**src/rtl/nvme_io_cmd_issue.sv**
```systemverilog
// Issues NVMe I/O command ids {req_id, action_id, sq_id} with per-action in-order req_id and credit limit.
// Optional NVME_ISSUE_STATS_EN adds stat_issued/stat_stall counters.
module nvme_io_cmd_issue #(
  parameter int ACTION_ID_BITS = 4,
  parameter int QUEUE_ID_BITS  = 4,
  parameter int REQ_ID_BITS    = 8,
  parameter int TRACK_NUM      = 16
) (
  input  logic                                              axi_aclk,
  input  logic                                              axi_areset,
  input  logic                                              track_init,
  input  logic                                              req_valid,
  output logic                                              req_ready,
  input  logic [ACTION_ID_BITS-1:0]                         req_action_id,
  input  logic [QUEUE_ID_BITS-1:0]                          req_sq_id,
  input  logic                                              req_admin,
  output logic                                              cmd_valid,
  input  logic                                              cmd_ready,
  output logic [REQ_ID_BITS+ACTION_ID_BITS+QUEUE_ID_BITS-1:0] cmd_id,
  input  logic                                              cpl_valid,
  input  logic [ACTION_ID_BITS-1:0]                         cpl_action_id,
  output logic [2**ACTION_ID_BITS-1:0]                      busy,
  output logic                                              credit_err,
  input  logic                                              credit_err_clear
`ifdef NVME_ISSUE_STATS_EN
  ,
  output logic [31:0]                                       stat_issued,
  output logic [31:0]                                       stat_stall
`endif
);

  localparam int NUM_ACT  = 2**ACTION_ID_BITS;
  localparam int CNT_BITS = $clog2(TRACK_NUM+1);
  localparam logic [CNT_BITS-1:0]    TRACK_MAX = CNT_BITS'(TRACK_NUM);
  localparam logic [REQ_ID_BITS-1:0] REQ_LAST  = REQ_ID_BITS'(TRACK_NUM-1);

  typedef enum logic [1:0] {IDLE, CHECK, WAIT_CREDIT, ISSUE} state_t;

  state_t                    state_q, state_d;
  logic [ACTION_ID_BITS-1:0] aid_q;
  logic [QUEUE_ID_BITS-1:0]  sq_q;
  logic                      adm_q;
  logic [REQ_ID_BITS-1:0]    next_req [NUM_ACT];
  logic [CNT_BITS-1:0]       outst    [NUM_ACT];
  logic                      issue_go;
  logic                      cpl_hit;
  logic                      cpl_zero;
  logic [REQ_ID_BITS-1:0]    req_id_sel;
  logic [NUM_ACT-1:0]        inc_vec;
  logic [NUM_ACT-1:0]        dec_vec;

  always_comb begin
    state_d   = state_q;
    issue_go  = 1'b0;
    req_ready = 1'b0;
    case (state_q)
      IDLE: begin
        req_ready = track_init;
        if (req_valid && track_init) state_d = CHECK;
      end
      CHECK: begin
        if (adm_q || (outst[aid_q] < TRACK_MAX)) begin
          state_d  = ISSUE;
          issue_go = 1'b1;
        end else begin
          state_d = WAIT_CREDIT;
        end
      end
      WAIT_CREDIT: begin
        if (outst[aid_q] < TRACK_MAX) begin
          state_d  = ISSUE;
          issue_go = 1'b1;
        end
      end
      ISSUE: begin
        if (cmd_ready) state_d = IDLE;
      end
      default: state_d = IDLE;
    endcase
  end

  // A credit return against an empty counter is flagged and otherwise ignored.
  always_comb begin
    cpl_zero   = cpl_valid && (outst[cpl_action_id] == '0);
    cpl_hit    = cpl_valid && (outst[cpl_action_id] != '0);
    req_id_sel = adm_q ? '0 : next_req[aid_q];
    inc_vec    = '0;
    dec_vec    = '0;
    busy       = '0;
    for (int i = 0; i < NUM_ACT; i++) begin
      inc_vec[i] = issue_go && !adm_q && (aid_q == ACTION_ID_BITS'(i));
      dec_vec[i] = cpl_hit && (cpl_action_id == ACTION_ID_BITS'(i));
      busy[i]    = (outst[i] != '0);
    end
  end

  always_ff @(posedge axi_aclk or posedge axi_areset) begin
    if (axi_areset) begin
      state_q   <= IDLE;
      aid_q     <= '0;
      sq_q      <= '0;
      adm_q     <= 1'b0;
      cmd_valid <= 1'b0;
      cmd_id    <= '0;
    end else begin
      state_q <= state_d;
      if (state_q == IDLE && req_valid && track_init) begin
        aid_q <= req_action_id;
        sq_q  <= req_sq_id;
        adm_q <= req_admin;
      end
      if (issue_go) begin
        cmd_valid <= 1'b1;
        cmd_id    <= {req_id_sel, aid_q, sq_q};
      end else if (cmd_valid && cmd_ready) begin
        cmd_valid <= 1'b0;
      end
    end
  end

  always_ff @(posedge axi_aclk or posedge axi_areset) begin
    if (axi_areset) begin
      for (int i = 0; i < NUM_ACT; i++) begin
        next_req[i] <= '0;
        outst[i]    <= '0;
      end
    end else begin
      for (int i = 0; i < NUM_ACT; i++) begin
        if (inc_vec[i]) next_req[i] <= (next_req[i] == REQ_LAST) ? '0 : next_req[i] + 1'b1;
        if (inc_vec[i] && !dec_vec[i]) outst[i] <= outst[i] + 1'b1;
        else if (dec_vec[i] && !inc_vec[i]) outst[i] <= outst[i] - 1'b1;
      end
    end
  end

  always_ff @(posedge axi_aclk or posedge axi_areset) begin
    if (axi_areset) credit_err <= 1'b0;
    else if (cpl_zero) credit_err <= 1'b1;
    else if (credit_err_clear) credit_err <= 1'b0;
  end

`ifdef NVME_ISSUE_STATS_EN
  always_ff @(posedge axi_aclk or posedge axi_areset) begin
    if (axi_areset) begin
      stat_issued <= '0;
      stat_stall  <= '0;
    end else begin
      if (cmd_valid && cmd_ready) stat_issued <= stat_issued + 32'd1;
      if (state_q == WAIT_CREDIT) stat_stall <= stat_stall + 32'd1;
    end
  end
`endif

endmodule
```
**config.mk**
```make
export PLATFORM = ihp-sg13g2
export DESIGN_NAME = nvme_io_cmd_issue
export DESIGN_NICKNAME = d
export VERILOG_FILES = /design/src/rtl/nvme_io_cmd_issue.sv
export SDC_FILE = /design/constraint.sdc
export NUM_CORES = 1
export LEC_CHECK = 0
export BUFFER_PORTS_ARGS = -buffer_cell sg13g2_buf_2
export CAP_MARGIN = 10
export CORE_MARGIN = 22
export CORE_UTILIZATION = 40
export CTS_BUF_LIST = sg13g2_buf_4
export DETAILED_ROUTE_END_ITERATION = 6
export PLACE_DENSITY = 0.62
export SETUP_SLACK_MARGIN = 0.1
export SLEW_MARGIN = 20
export SYNTH_ARGS = -nofsm -noshare
export SYNTH_HDL_FRONTEND = slang
export SYNTH_SLANG_ARGS = --single-unit
```
**constraint.sdc**
```tcl
create_clock -name axi_aclk -period 5.8 [get_ports axi_aclk]
set_input_delay 0.29 -clock axi_aclk [delete_from_list [all_inputs] [get_ports axi_aclk]]
set_output_delay 0.29 -clock axi_aclk [all_outputs]
set_load 0.005 [all_outputs]
```
# == Word-level counts from Yosys, hierarchy flattened ==
# Index checks and enable logic that the tools add are counted.
# totals
reg_bits,237
latch_bits,0
ramBits,0
mem_bits_ro,0
input_bits,20
output_inout_bits,35
memories,0
# classes
n_addsub,48
multipliers,0
div_mod_pow,0
order_cmp,3
eq_ne,52
shift,0
n_mux,71
n_bitwise,2
n_reduce_logical,145
# op_table
cell,count
5-bit two-way mux,36
8-bit two-way mux,19
"8-bit by 1-bit adder with 8-bit output, second input constant",16
"8-bit by 4-bit equality test with 1-bit output, second input constant",16
5-bit nonzero test,17
"5-bit by 1-bit adder with 5-bit output, second input constant",16
"5-bit by 1-bit subtractor with 5-bit output, second input constant",16
1-bit logical AND,71
"4-bit equality test, second input constant",16
5-bit binary-select mux with 4-bit select,2
2-bit nonzero test,18
1-bit zero test,33
8-bit binary-select mux with 4-bit select,1
"4-bit by 3-bit equality test with 1-bit output, second input constant",8
"4-bit by 2-bit equality test with 1-bit output, second input constant",4
"5-bit >= comparator, second input constant",2
4-bit inverter with 5-bit output,2
"4-bit by 1-bit equality test with 1-bit output, second input constant",2
4-bit zero test,2
1-bit two-way mux,8
2-bit case mux with 4 select lines,1
2-bit two-way mux,3
"2-bit inequality test, second input constant",3
5-bit zero test,1
7 further kinds,8

# == Logic depth before layout (Yosys ltp) ==
# Gate-level depths: netlist of run 1.
# logic_depth
ltp_word,14
mapped_depth,11
depth_no_buf,6

# == Worst setup path after synthesis of run 1 ==
# Ideal clock, no wire load.
# synth_timing
path_type,register to register
from,register aid_q[0]
to,register next_req[79] (netlist bit)
arrival_time_ns,1.472
t_required_ns,5.677
setup_slack_ns,4.205
path_stages_with_launch,12
path_buffers,5
period_less_slack_ns,1.595
cell_sequence,dfrbpq_1 > buf_8 > buf_16 > mux2_1 > mux4_1 > buf_4 > nor3_2 > buf_4 > and4_1 > buf_2 > nand4_1 > xnor2_1
# synth_between
elab_chain_len,10
elab_cells_between_ends,12
classes_between,1 x order compare; 1 x eq/ne; 6 x mux; 1 x bitwise; 3 x reduce/logical
# synth_lines
item,line,source
from (decl),40,logic [ACTION_ID_BITS-1:0] aid_q;
from (signal assigned),108,aid_q <= req_action_id;
4-bit inverter with 5-bit output (implied by the code),"62, 70",
5-bit binary-select mux with 4-bit select,"62, 70",
5-bit two-way mux (implied by the code) (2 in series),"62, 70",
5-bit < comparator,"62, 70",
1-bit logical OR,62,if (adm_q || (outst[aid_q] < TRACK_MAX)) begin
1-bit two-way mux,62,
1-bit case mux with 2 select lines,56,case (state_q)
1-bit logical AND,91,inc_vec[i] = issue_go && !adm_q && (aid_q == ACTION_ID_BITS'(i));
1-bit logical AND *,91,
"to (signal, indexed assignment)",129,if (inc_vec[i]) next_req[i] <= (next_req[i] == REQ_LAST) ? '0 : next_req[i] + 1'b1;
to (decl),43,logic [REQ_ID_BITS-1:0] next_req [NUM_ACT];
# Every way passes the cells marked *; elsewhere a longest branch is shown, timed or not. The select of a mux whose other input is x is not followed.
# A chain may end at the register's enable or synchronous reset.

# == Worst setup path in the final report of run 1 ==
# layout_timing
from,register aid_q[0]
to,register cmd_id[1]
# layout_between
elab_chain_len,8
elab_cells_between_ends,9
classes_between,1 x order compare; 6 x mux; 1 x bitwise; 1 x reduce/logical
# layout_lines
item,line,source
4-bit inverter with 5-bit output (implied by the code) *,"62, 70",
5-bit binary-select mux with 4-bit select *,"62, 70",
5-bit two-way mux (implied by the code) * (2 in series),"62, 70",
5-bit < comparator *,"62, 70",
1-bit logical OR,62,
1-bit two-way mux,62,
1-bit case mux with 2 select lines *,56,
to (signal assigned),114,"cmd_id <= {req_id_sel, aid_q, sq_q};"
to (decl),19,"output logic [REQ_ID_BITS+ACTION_ID_BITS+QUEUE_ID_BITS-1:0] cmd_id,"
# Marked as above.

==> results.yml, run 1 <==
timing:
  slew_headroom: 0.768
  tns_ps: 0
  fin_crit_sh: 0.415
  max_freq_mhz: 416
  finalSetupViolCount: 0
  slew_violations: 0
  rsz0062_at_grt: "false"
  drv_fanout: 0
  min_period_ps: 2410
  finClkSkew_ps: 22.9
  worst_pin_slew_ps: 582
  hold_violations: 0
cts:
  cts_tree: "built"
  clk_transition_reported_paths_ps: 50
  root_buffer: "buf_4"
  cts_hold_buf: 0
  cts-resized-gates: 0
  htreeDepth: 3
  postCtsSetupBuffers: 0
  cts_buffers: 52
  cts.path.max_buffers: 3
  cts.sinks: 237
  insertion_delay_ps: 390
die:
  nWellTaps: 0
  num_io_pins: 55
  die-height_um: 287
  start_util: 0.408
  rows: 63
  core_area_mm2: 0.0577
  dieWidth_um: 287
  dieArea_mm2: 0.0821
synthesis:
  synth-seq-cells: 237
  synthDistinctLibCells: 34
  synth_area_per_cell_um2: 18.7
  ys.warnings.count: 1
  synth_flop_cell: "dfrbpq_1"
  synth_area_mm2: 0.0235
  syn-num-nets: 1281
  syn_inst: 1261
  ys_seq_area_frac: 0.494
grt:
  grt_pass1_wl_mm: 62.9
  use_metal3: 0.106
  grt_max_degree: 9
  top_usage_layer: "Metal2"
  gr-usage-metal4: 0.00101
  grt.overflow.total: 0
  first_global_vias: 9294
  grt_util_all_layers: 0.0647
  antenna_found_initial: 0
  grt_use_metal2: 0.156
routing:
  vias_per_cell: 6.59
  ant_nets: 0
  dr.first_iter.drc_count: 335
  dr.pass1.iters: 4
  num_vias: 9035
  wl_per_cell_um: 29.4
  wirelength_mm: 40.3
  drc: 0
worst_hold_path:
  min_path_cells: 3
  hold_path_class: "input port to flip-flop"
  hp-start: "req_sq_id[2]"
  hold_path_end: "sq_q[2]"
setup_path:
  crit_path_frequent_cell: "buf_1"
  worstSetupStartpointType: "flip-flop"
  cpPeakStageDelay_ps: 330
  rr_worst_depth: 10
  path_class: "flip-flop to flip-flop"
  required_ps: 6040
  crit_slowest_cell: "mux4_1"
  worstSetupEndpointType: "flip-flop"
  reg2reg_from: "aid_q[0]"
  r2r_setup_slack_ps: 3390
  critical_path_arrival_ps: 2650
  r2r-end: "cmd_id[1]"
  path_cells: "buf_1 > mux2_1 > mux4_1 > buf_1 > mux2_1 > buf_1 > buf_1 > o21ai_1 > a21oi_1 > a221oi_1"
  cp_max_fo: 8
  cp-startpoint: "aid_q[0]"
layout:
  area.growth.synth_to_final_pct: 4.80
  drive_above_1_share: 0.0948
  final_common_cell: "dfrbpq_1"
  layout_common_cells: "dfrbpq_1 (237), xnor2_1 (146), buf_1 (94), nand3_1 (80), nor2_1 (62)"
  nNetsFinal: 1360
  n_antenna_cell: 0
  postLayoutCellArea_mm2: 0.0247
  final_core_util: 0.427
outcome:
  status: "finished clean"
placed_design:
  dp_hpwl_mm: 31.1
  dpl_cell_area_mm2: 0.0237
  port_buffers: 54
  gp_congestion: 0.482
power_and_ir_drop:
  finalPower_mw: 5.05
  p_per_area_mw_per_mm2: 205
  leakage_nw: 2180
  peakVddDrop_mv: 3.17
flow_run:
  cap_viol_max_count: 0
## cell families (layout without fill, tap and decap cells)
| logic type | after synthesis | after routing | share of synthesized area |
|---|---|---|---|
| and+or+nand+nor | 459 | 459 | 0.189 |
| buffers and inverters | 156 | 267 | 0.0521 |
| xor gates and xnor gates | 193 | 193 | 0.119 |
| DFF | 237 | 237 | 0.494 |
| AOI/OAI and AO/OA | 141 | 141 | 0.0589 |
| muxes | 75 | 75 | 0.0875 |
## power breakdown
part	total [mW]	switching [mW]	internal, mW
Combinational	1.27	0.622	0.651
Sequential	2.99	0.265	2.72
Clock	0.793	0.412	0.379
Total	5.05	1.30	3.75
## metrics by stage
step | hold slack (ps) | setup WS (ps) | cells
after floorplan | 260 | 1290 | 1261
after global placement | 271 | 3540 | 1286
after detailed placement | 276 | 3430 | 1286
after CTS | 28.4 | 3430 | 1372
after global routing | 4.39 | 3240 | 1372
final | 68.1 | 3390 | 1372
## worst max-delay path by stage
stage                         endpoint  cells after the start
after floorplan                  adm_q                      1
after global placement    next_req[71]                      8
after detailed placement     cmd_id[2]                     10
after CTS                    cmd_id[2]                     10
after global routing         cmd_id[1]                     10
final                        cmd_id[1]                     10
## layout make-up
class	instances	area, um2
Clock inverter	29	176
Multi-Input combinational cell	868	10700
Inverter	33	180
Clock buffer	57	827
Timing Repair Buffer	148	1170
Sequential cell	237	11600
Fill cell	3463	33100
## layer usage
metal | wire length [um] | share of wire | vias to the layer above
Metal3 | 18000 | 0.45 | 92
Metal1 | - | - | 4812
Metal4 | 550 | 0.014 | 0
Metal5 | 0 | 0 | -
Metal2 | 21700 | 0.54 | 4131
## state kept, by name (all words and copies together) (netlist names)
name        cells
next_req      128
outst          80
state_q         2
credit_err      1
cmd_valid       1
aid_q           4
sq_q            4
cmd_id         16
adm_q           1
## synth_stat cells, types with 35 or more instances
| cell type | instances | share of area |
|---|---|---|
| nor3_1 | 41 | 0.016 |
| a21oi_1 | 55 | 0.021 |
| mux4_1 | 35 | 0.057 |
| mux2_1 | 40 | 0.031 |
| xor2_1 | 47 | 0.029 |
| xnor2_1 | 146 | 0.090 |
| nand4_1 | 43 | 0.020 |
| buf_1 | 87 | 0.027 |
| dfrbpq_1 | 237 | 0.49 |
| nand3_1 | 80 | 0.031 |
| nand2_1 | 57 | 0.018 |
| o21ai_1 | 50 | 0.019 |
| nor2_1 | 62 | 0.019 |
## worst max-delay path, delay by kind of cell, from the launching register on
family / cells / cell delay [ps]
buf+inv: 4 / 760
compound gates: 3 / 430
mux: 3 / 770
flops: 1 / 290
Power figures use the tool's default switching activity.
==> run 2, diff against run 1 <==
Clock period 5.8 ns to 2.4 ns, I/O delays scaled along.
==> run 2 against run 1 <==
Compared with the run above: via count is 2.0% higher; first-iteration DRC count is 28% higher; critical endpoint is now cmd_id[8]; non-clock buffer count up 24; die area unchanged; wire length is 1.1% higher; critical path depth is 1 lower; cell count grew 1.3%; register-to-register slack got worse by 3200 ps; power rose by 140%; setup slack worse by 3200 ps.
==> results.yml, run 2 (same netlist as run 1, synthesis figures left out) <==
routing:
  dr.pass1.iters: 4
  wirelength_mm: 40.8
  metal3_length_mm: 18.2
  wl_metal2_mm: 21.8
  num_vias: 9218
  wl_metal4_um: 803
  wl_per_cell_um: 29.3
  vias_per_cell: 6.63
  ant_nets: 0
  dr.first_iter.drc_count: 429
  drc: 0
layout:
  top_regs: "next_req: 128 flops, outst: 80 flops, cmd_id: 16 flops"
  n_antenna_cell: 0
  postLayoutCellArea_mm2: 0.0249
  drive_above_1_share: 0.100
  nNetsFinal: 1382
  area.growth.synth_to_final_pct: 5.84
  layout_common_cells: "dfrbpq_1 (237), xnor2_1 (146), buf_1 (101), nand3_1 (80), nor2_1 (62)"
  multi_input_area_mm2: 0.0107
  final_common_cell: "dfrbpq_1"
  fillCellCount: 3415
  seq_area_mm2: 0.0116
  largest-register: "next_req"
  largest_register_ffs: 128
power_and_ir_drop:
  peakVddDrop_mv: 10.6
  leakage_nw: 2170
  p_switching_mw: 3.14
  p_int_mw: 9.08
  swShare: 0.257
  pwr-share-clk: 0.153
  power_frac_comb: 0.255
  power_frac_seq: 0.592
  p_per_area_mw_per_mm2: 491
worst_hold_path:
  hold_path_end: "state_q[0]"
  hold_path_class: "input port to flip-flop"
  hp-start: "req_valid"
  min_path_cells: 4
setup_path:
  r2r-end: "cmd_id[8]"
  reg2reg_from: "aid_q[0]"
  rr_worst_depth: 9
  critical_path_arrival_ps: 2410
  worstSetupEndpointType: "flip-flop"
  cp_max_fo: 8
  required_ps: 2640
  path_class: "flip-flop to flip-flop"
  worstSetupStartpointType: "flip-flop"
  r2r_setup_slack_ps: 230
die:
  nWellTaps: 0
  dieArea_mm2: 0.0821
  num_io_pins: 55
  rows: 63
  die-height_um: 287
  dieWidth_um: 287
  start_util: 0.408
  core_area_mm2: 0.0577
grt:
  grt_pass1_wl_mm: 64.4
  gr-usage-metal4: 0
  grt_use_metal2: 0.165
  grt.overflow.total: 0
  grt_max_degree: 9
  use_metal3: 0.106
  top_usage_layer: "Metal2"
  grt_util_all_layers: 0.0661
  first_global_vias: 9565
  antenna_found_initial: 0
cts:
  cts_buffers: 50
  cts.sinks: 237
  root_buffer: "buf_4"
  insertion_delay_ps: 400
  cts.path.max_buffers: 3
  htreeDepth: 3
  clk_transition_reported_paths_ps: 50
  cts_tree: "built"
timing:
  min_period_ps: 2170
  hold_violations: 0
  finalSetupViolCount: 0
  tns_ps: 0
  slew_headroom: 0.816
  worst_pin_slew_ps: 461
  fin_crit_sh: 0.902
  finClkSkew_ps: 21.7
  drv_fanout: 0
  slew_violations: 0
  rsz0062_at_grt: "false"
  max_freq_mhz: 462
placed_design:
  port_buffers: 54
  dp_hpwl_mm: 31.3
  dpl_cell_area_mm2: 0.0237
  gp_congestion: 0.477
flow_run:
  cap_viol_max_count: 0
outcome:
  status: "finished clean"
==> run 2: worst max-delay path, stage by stage (launching register included) <==
cell      delay, ps
dfrbpq_1        300
buf_1           300
buf_1           240
buf_2           230
nor2_1           60
a21oi_1         130
o21ai_1          80
nor4_1          370
nor2_1          130
a221oi_1        160
==> run 2: per-layer routing <==
layer / up-vias / share of wire
Metal1: 4848 / -
Metal2: 4227 / 0.53
Metal3: 141 / 0.45
Metal4: 2 / 0.020
Metal5: - / 0.0010
==> run 2: timing repair <==
item | CTS | global route
hold buffers | 10 | 0
setup endpoints to repair | 0 | 3
resized for setup | 0 | 1
hold endpoints to repair | 12 | 0
setup buffers | 0 | 4
==> run 2: layout make-up <==
class	instances	area share
repair buffers	172	0.0582
multi-input cells	868	0.429
clock inverters	23	0.00554
clock buffers	57	0.0332
inverters	33	0.00743
flip-flops and latches	237	0.466
==> run 2: power groups by stage <==
| stage | Sequential (mW) | Clock, mW | Combinational (mW) |
|---|---|---|---|
| finish | 7.24 | 1.88 | 3.12 |
| detailed placement | 7.30 | 0 | 3.11 |
| CTS | 7.24 | 1.90 | 3.13 |
| floorplan | 6.98 | 0 | 2.70 |
| global placement | 7.28 | 0 | 3.06 |
| global route | 7.34 | 2.07 | 3.41 |
==> run 2: worst max path at each step <==
stage / to / from
2_1_floorplan: next_req[79] / aid_q[0]
3_3_place_gp: cmd_id[8] / aid_q[0]
3_5_place_dp: cmd_id[8] / aid_q[0]
4_1_cts: cmd_id[8] / aid_q[0]
5_1_grt: outst[43] / aid_q[0]
6_report: cmd_id[8] / aid_q[0]
==> run 2: stage by stage <==
stage	util	worst slack, ps	cells	total power, mW	hold WS, ps
2_1_floorplan	-	805	1261	9.68	216
3_3_place_gp	0.411	258	1296	10.3	274
3_5_place_dp	0.411	217	1296	10.4	278
4_1_cts	0.431	194	1386	12.3	30.6
5_1_grt	0.431	107	1390	12.8	12.2
6_report	0.431	234	1390	12.2	54.1
==> run 3, diff against run 2 <==
Settings changed: ABC_AREA set to 1.
==> run 3 against run 2 <==
Compared with the run above: wire length is 6.4% higher; utilization is 1.1 points higher; register-to-register slack better by 30 ps; power is 0.53% lower; non-clock buffer count is 11 higher; count of clock-buffer cells in the layout stayed put; die area is 1.6% higher; sequential share of layout area is 2.2 points lower; area after synthesis is 1.9% higher; sequential power is 2.9% lower; critical endpoint is now outst[43]; highest routed layer is now Metal4.
==> results.yml, run 3 <==
outcome:
  status: "finished clean"
timing:
  max_freq_mhz: 468
  rsz0062_at_grt: "false"
  finalSetupViolCount: 0
  hold_violations: 0
  slew_violations: 0
  fin_crit_sh: 0.891
  min_period_ps: 2140
  finClkSkew_ps: 28.9
  slew_headroom: 0.873
  tns_ps: 0
  worst_pin_slew_ps: 318
  drv_fanout: 0
die:
  die-height_um: 289
  dieWidth_um: 289
  num_io_pins: 55
  nWellTaps: 0
  rows: 64
  start_util: 0.406
  core_area_mm2: 0.0591
  dieArea_mm2: 0.0834
setup_path:
  r2r_setup_slack_ps: 260
  path_class: "flip-flop to flip-flop"
  crit_path_frequent_cell: "nand2_1"
  crit_slowest_cell: "dfrbpq_2"
  worstSetupStartpointType: "flip-flop"
  setup.worst_path.end: "outst[43]"
  reg2reg_from: "aid_q[0]"
  rr_worst_depth: 21
  critical_path_arrival_ps: 2400
  path_cells: "buf_2 > nand3_1 > nand2_1 > nor2_1 > nor2b_1 > nor2_1 > nand2_1 > nand2_1 > nand2_2 > nand2_2 > buf_1 > nand3_1 > nor2_1 > nand3_1 > a21oi_1 > nand2b_1 > nand2_1 > nand2_1 > nand2_1 > nand2_1 > nand2_1"
  cp_max_fo: 7
  worstSetupEndpointType: "flip-flop"
  r2r-end: "outst[43]"
  cpPeakStageDelay_ps: 230
  cp-startpoint: "aid_q[0]"
  required_ps: 2660
synthesis:
  ys_seq_area_frac: 0.484
  ys.warnings.count: 1
  yosys-top-cells-count: "nand2_1 (252), inv_1 (249), dfrbpq_1 (237), nor2_1 (164), xnor2_1 (110)"
  synth_most_common_cell: "nand2_1"
  synth_flop_cell: "dfrbpq_1"
  synthDistinctLibCells: 34
  synth_area_per_cell_um2: 14.7
  synthTopCellsByArea: "dfrbpq_1 (48%), nand2_1 (7.6%), xnor2_1 (6.7%), inv_1 (5.7%), nor2_1 (5.0%)"
  synth_largest_area_cell: "dfrbpq_1"
  synth-seq-cells: 237
  syn_inst: 1626
  syn-num-nets: 1646
  synth_area_mm2: 0.0240
  synth_top_area_share: 0.484
cts:
  cts_buffers: 52
  insertion_delay_ps: 400
  htreeDepth: 3
  cts_tree: "built"
  cts.sinks: 237
  root_buffer: "buf_4"
  clk_transition_reported_paths_ps: 40
  cts.path.max_buffers: 3
routing:
  dr.pass1.iters: 5
  wl_per_cell_um: 23.4
  dr.first_iter.drc_count: 425
  num_vias: 10880
  wirelength_mm: 43.4
  drc: 0
  ant_nets: 0
  vias_per_cell: 5.88
grt:
  antenna_found_initial: 0
  grt_max_degree: 9
  grt.overflow.total: 0
  first_global_vias: 10983
  grt_util_all_layers: 0.0674
  grt_pass1_wl_mm: 68.3
placed_design:
  gp_congestion: 0.505
  port_buffers: 54
  dp_hpwl_mm: 34.5
power_and_ir_drop:
  p_per_area_mw_per_mm2: 466
  leakage_nw: 2170
  peakVddDrop_mv: 9.39
layout:
  final_core_util: 0.442
  layout_common_cells: "inv_1 (262), nand2_1 (251), dfrbpq_1 (235), nor2_1 (161), xnor2_1 (110)"
  drive_above_1_share: 0.111
  top_regs: "next_req: 128 flops, outst: 80 flops, cmd_id: 16 flops"
  nNetsFinal: 1845
  largest-register: "next_req"
  final_common_cell: "inv_1"
  n_antenna_cell: 0
  largest_register_ffs: 128
  area.growth.synth_to_final_pct: 8.93
flow_run:
  cap_viol_max_count: 0
worst_hold_path:
  hold_path_class: "input port to flip-flop"
  min_path_cells: 4
[run 3: changes by cell type after synthesis, moves of 30 or more]
cell,delta
mux2_1,-30
a22oi_1,+59
nor2_1,+102
nand2_1,+195
mux4_1,-35
xnor2_1,-36
inv_1,+216
a21oi_1,+39
buf_1,-71
and2_1,-31
[run 3: stage by stage]
step                cells  hold WS (ps)  power [mW]  cell area [um2]  worst slack (ps)
floorplan            1626           201        9.46            24000               500
global placement     1733           282        10.2            24600              77.8
detailed placement   1733           282        10.2            24600              61.5
CTS                  1830          1.53        12.1            25900               128
global route         1851          59.7        12.9            26100               101
finish               1851          90.1        12.2            26100               261
[run 3: worst min-delay path by stage]
stage / to / start / slack, ps
finish: aid_q[3] / req_valid / 90
global route: aid_q[3] / req_valid / 60
CTS: state_q[0] / track_init / 2
detailed placement: cmd_id[15] / cmd_id[15] / 280
global placement: next_req[31] / next_req[31] / 280
floorplan: cmd_valid / cmd_ready / 200
[run 3: cells by family after synthesis]
family                    share of synthesized area
muxes                                       0.00757
buffers and inverters                        0.0809
DFF                                           0.484
xor gates and xnor gates                     0.0811
AOI/OAI and AO/OA                             0.105
and+or+nand+nor                               0.241
[run 3: power breakdown]
group	switching (mW)	internal (mW)	total (mW)
Combinational	1.95	1.29	3.24
Sequential	0.484	6.55	7.03
Clock	0.983	0.907	1.89
Total	3.41	8.75	12.2
[run 3: routing by layer]
metal | up-vias | track usage | wire, um
Metal5 | - | 0 | 0
Metal4 | 0 | 0.000719 | 873
Metal3 | 144 | 0.113 | 19700
Metal2 | 4866 | 0.161 | 22900
Metal1 | 5870 | - | -
[run 3: final cells by class]
class                           instances  area [um2]
Clock inverter                         23         143
Fill cell                            3615       33000
Sequential cell                       237       11600
Multi-Input combinational cell       1093       10400
Inverter                              258        1440
Timing Repair Buffer                  183        1650
Clock buffer                           57         827
[run 3: repair_timing]
action                                  CTS  global route
hold buffers                             13             2
setup buffers                             4            19
pin swaps                                 2             8
resized for setup                         0            13
hold endpoints to repair                 14             1
endpoints found under the setup margin    6            47
[run 3: worst max-delay path: cells and delay by family (launching register included)]
kind	cells	cell delay (ps)
and+or+nand+nor	18	1410
DFF	1	230
buffers and inverters	2	240
AOI/OAI and AO/OA	1	150
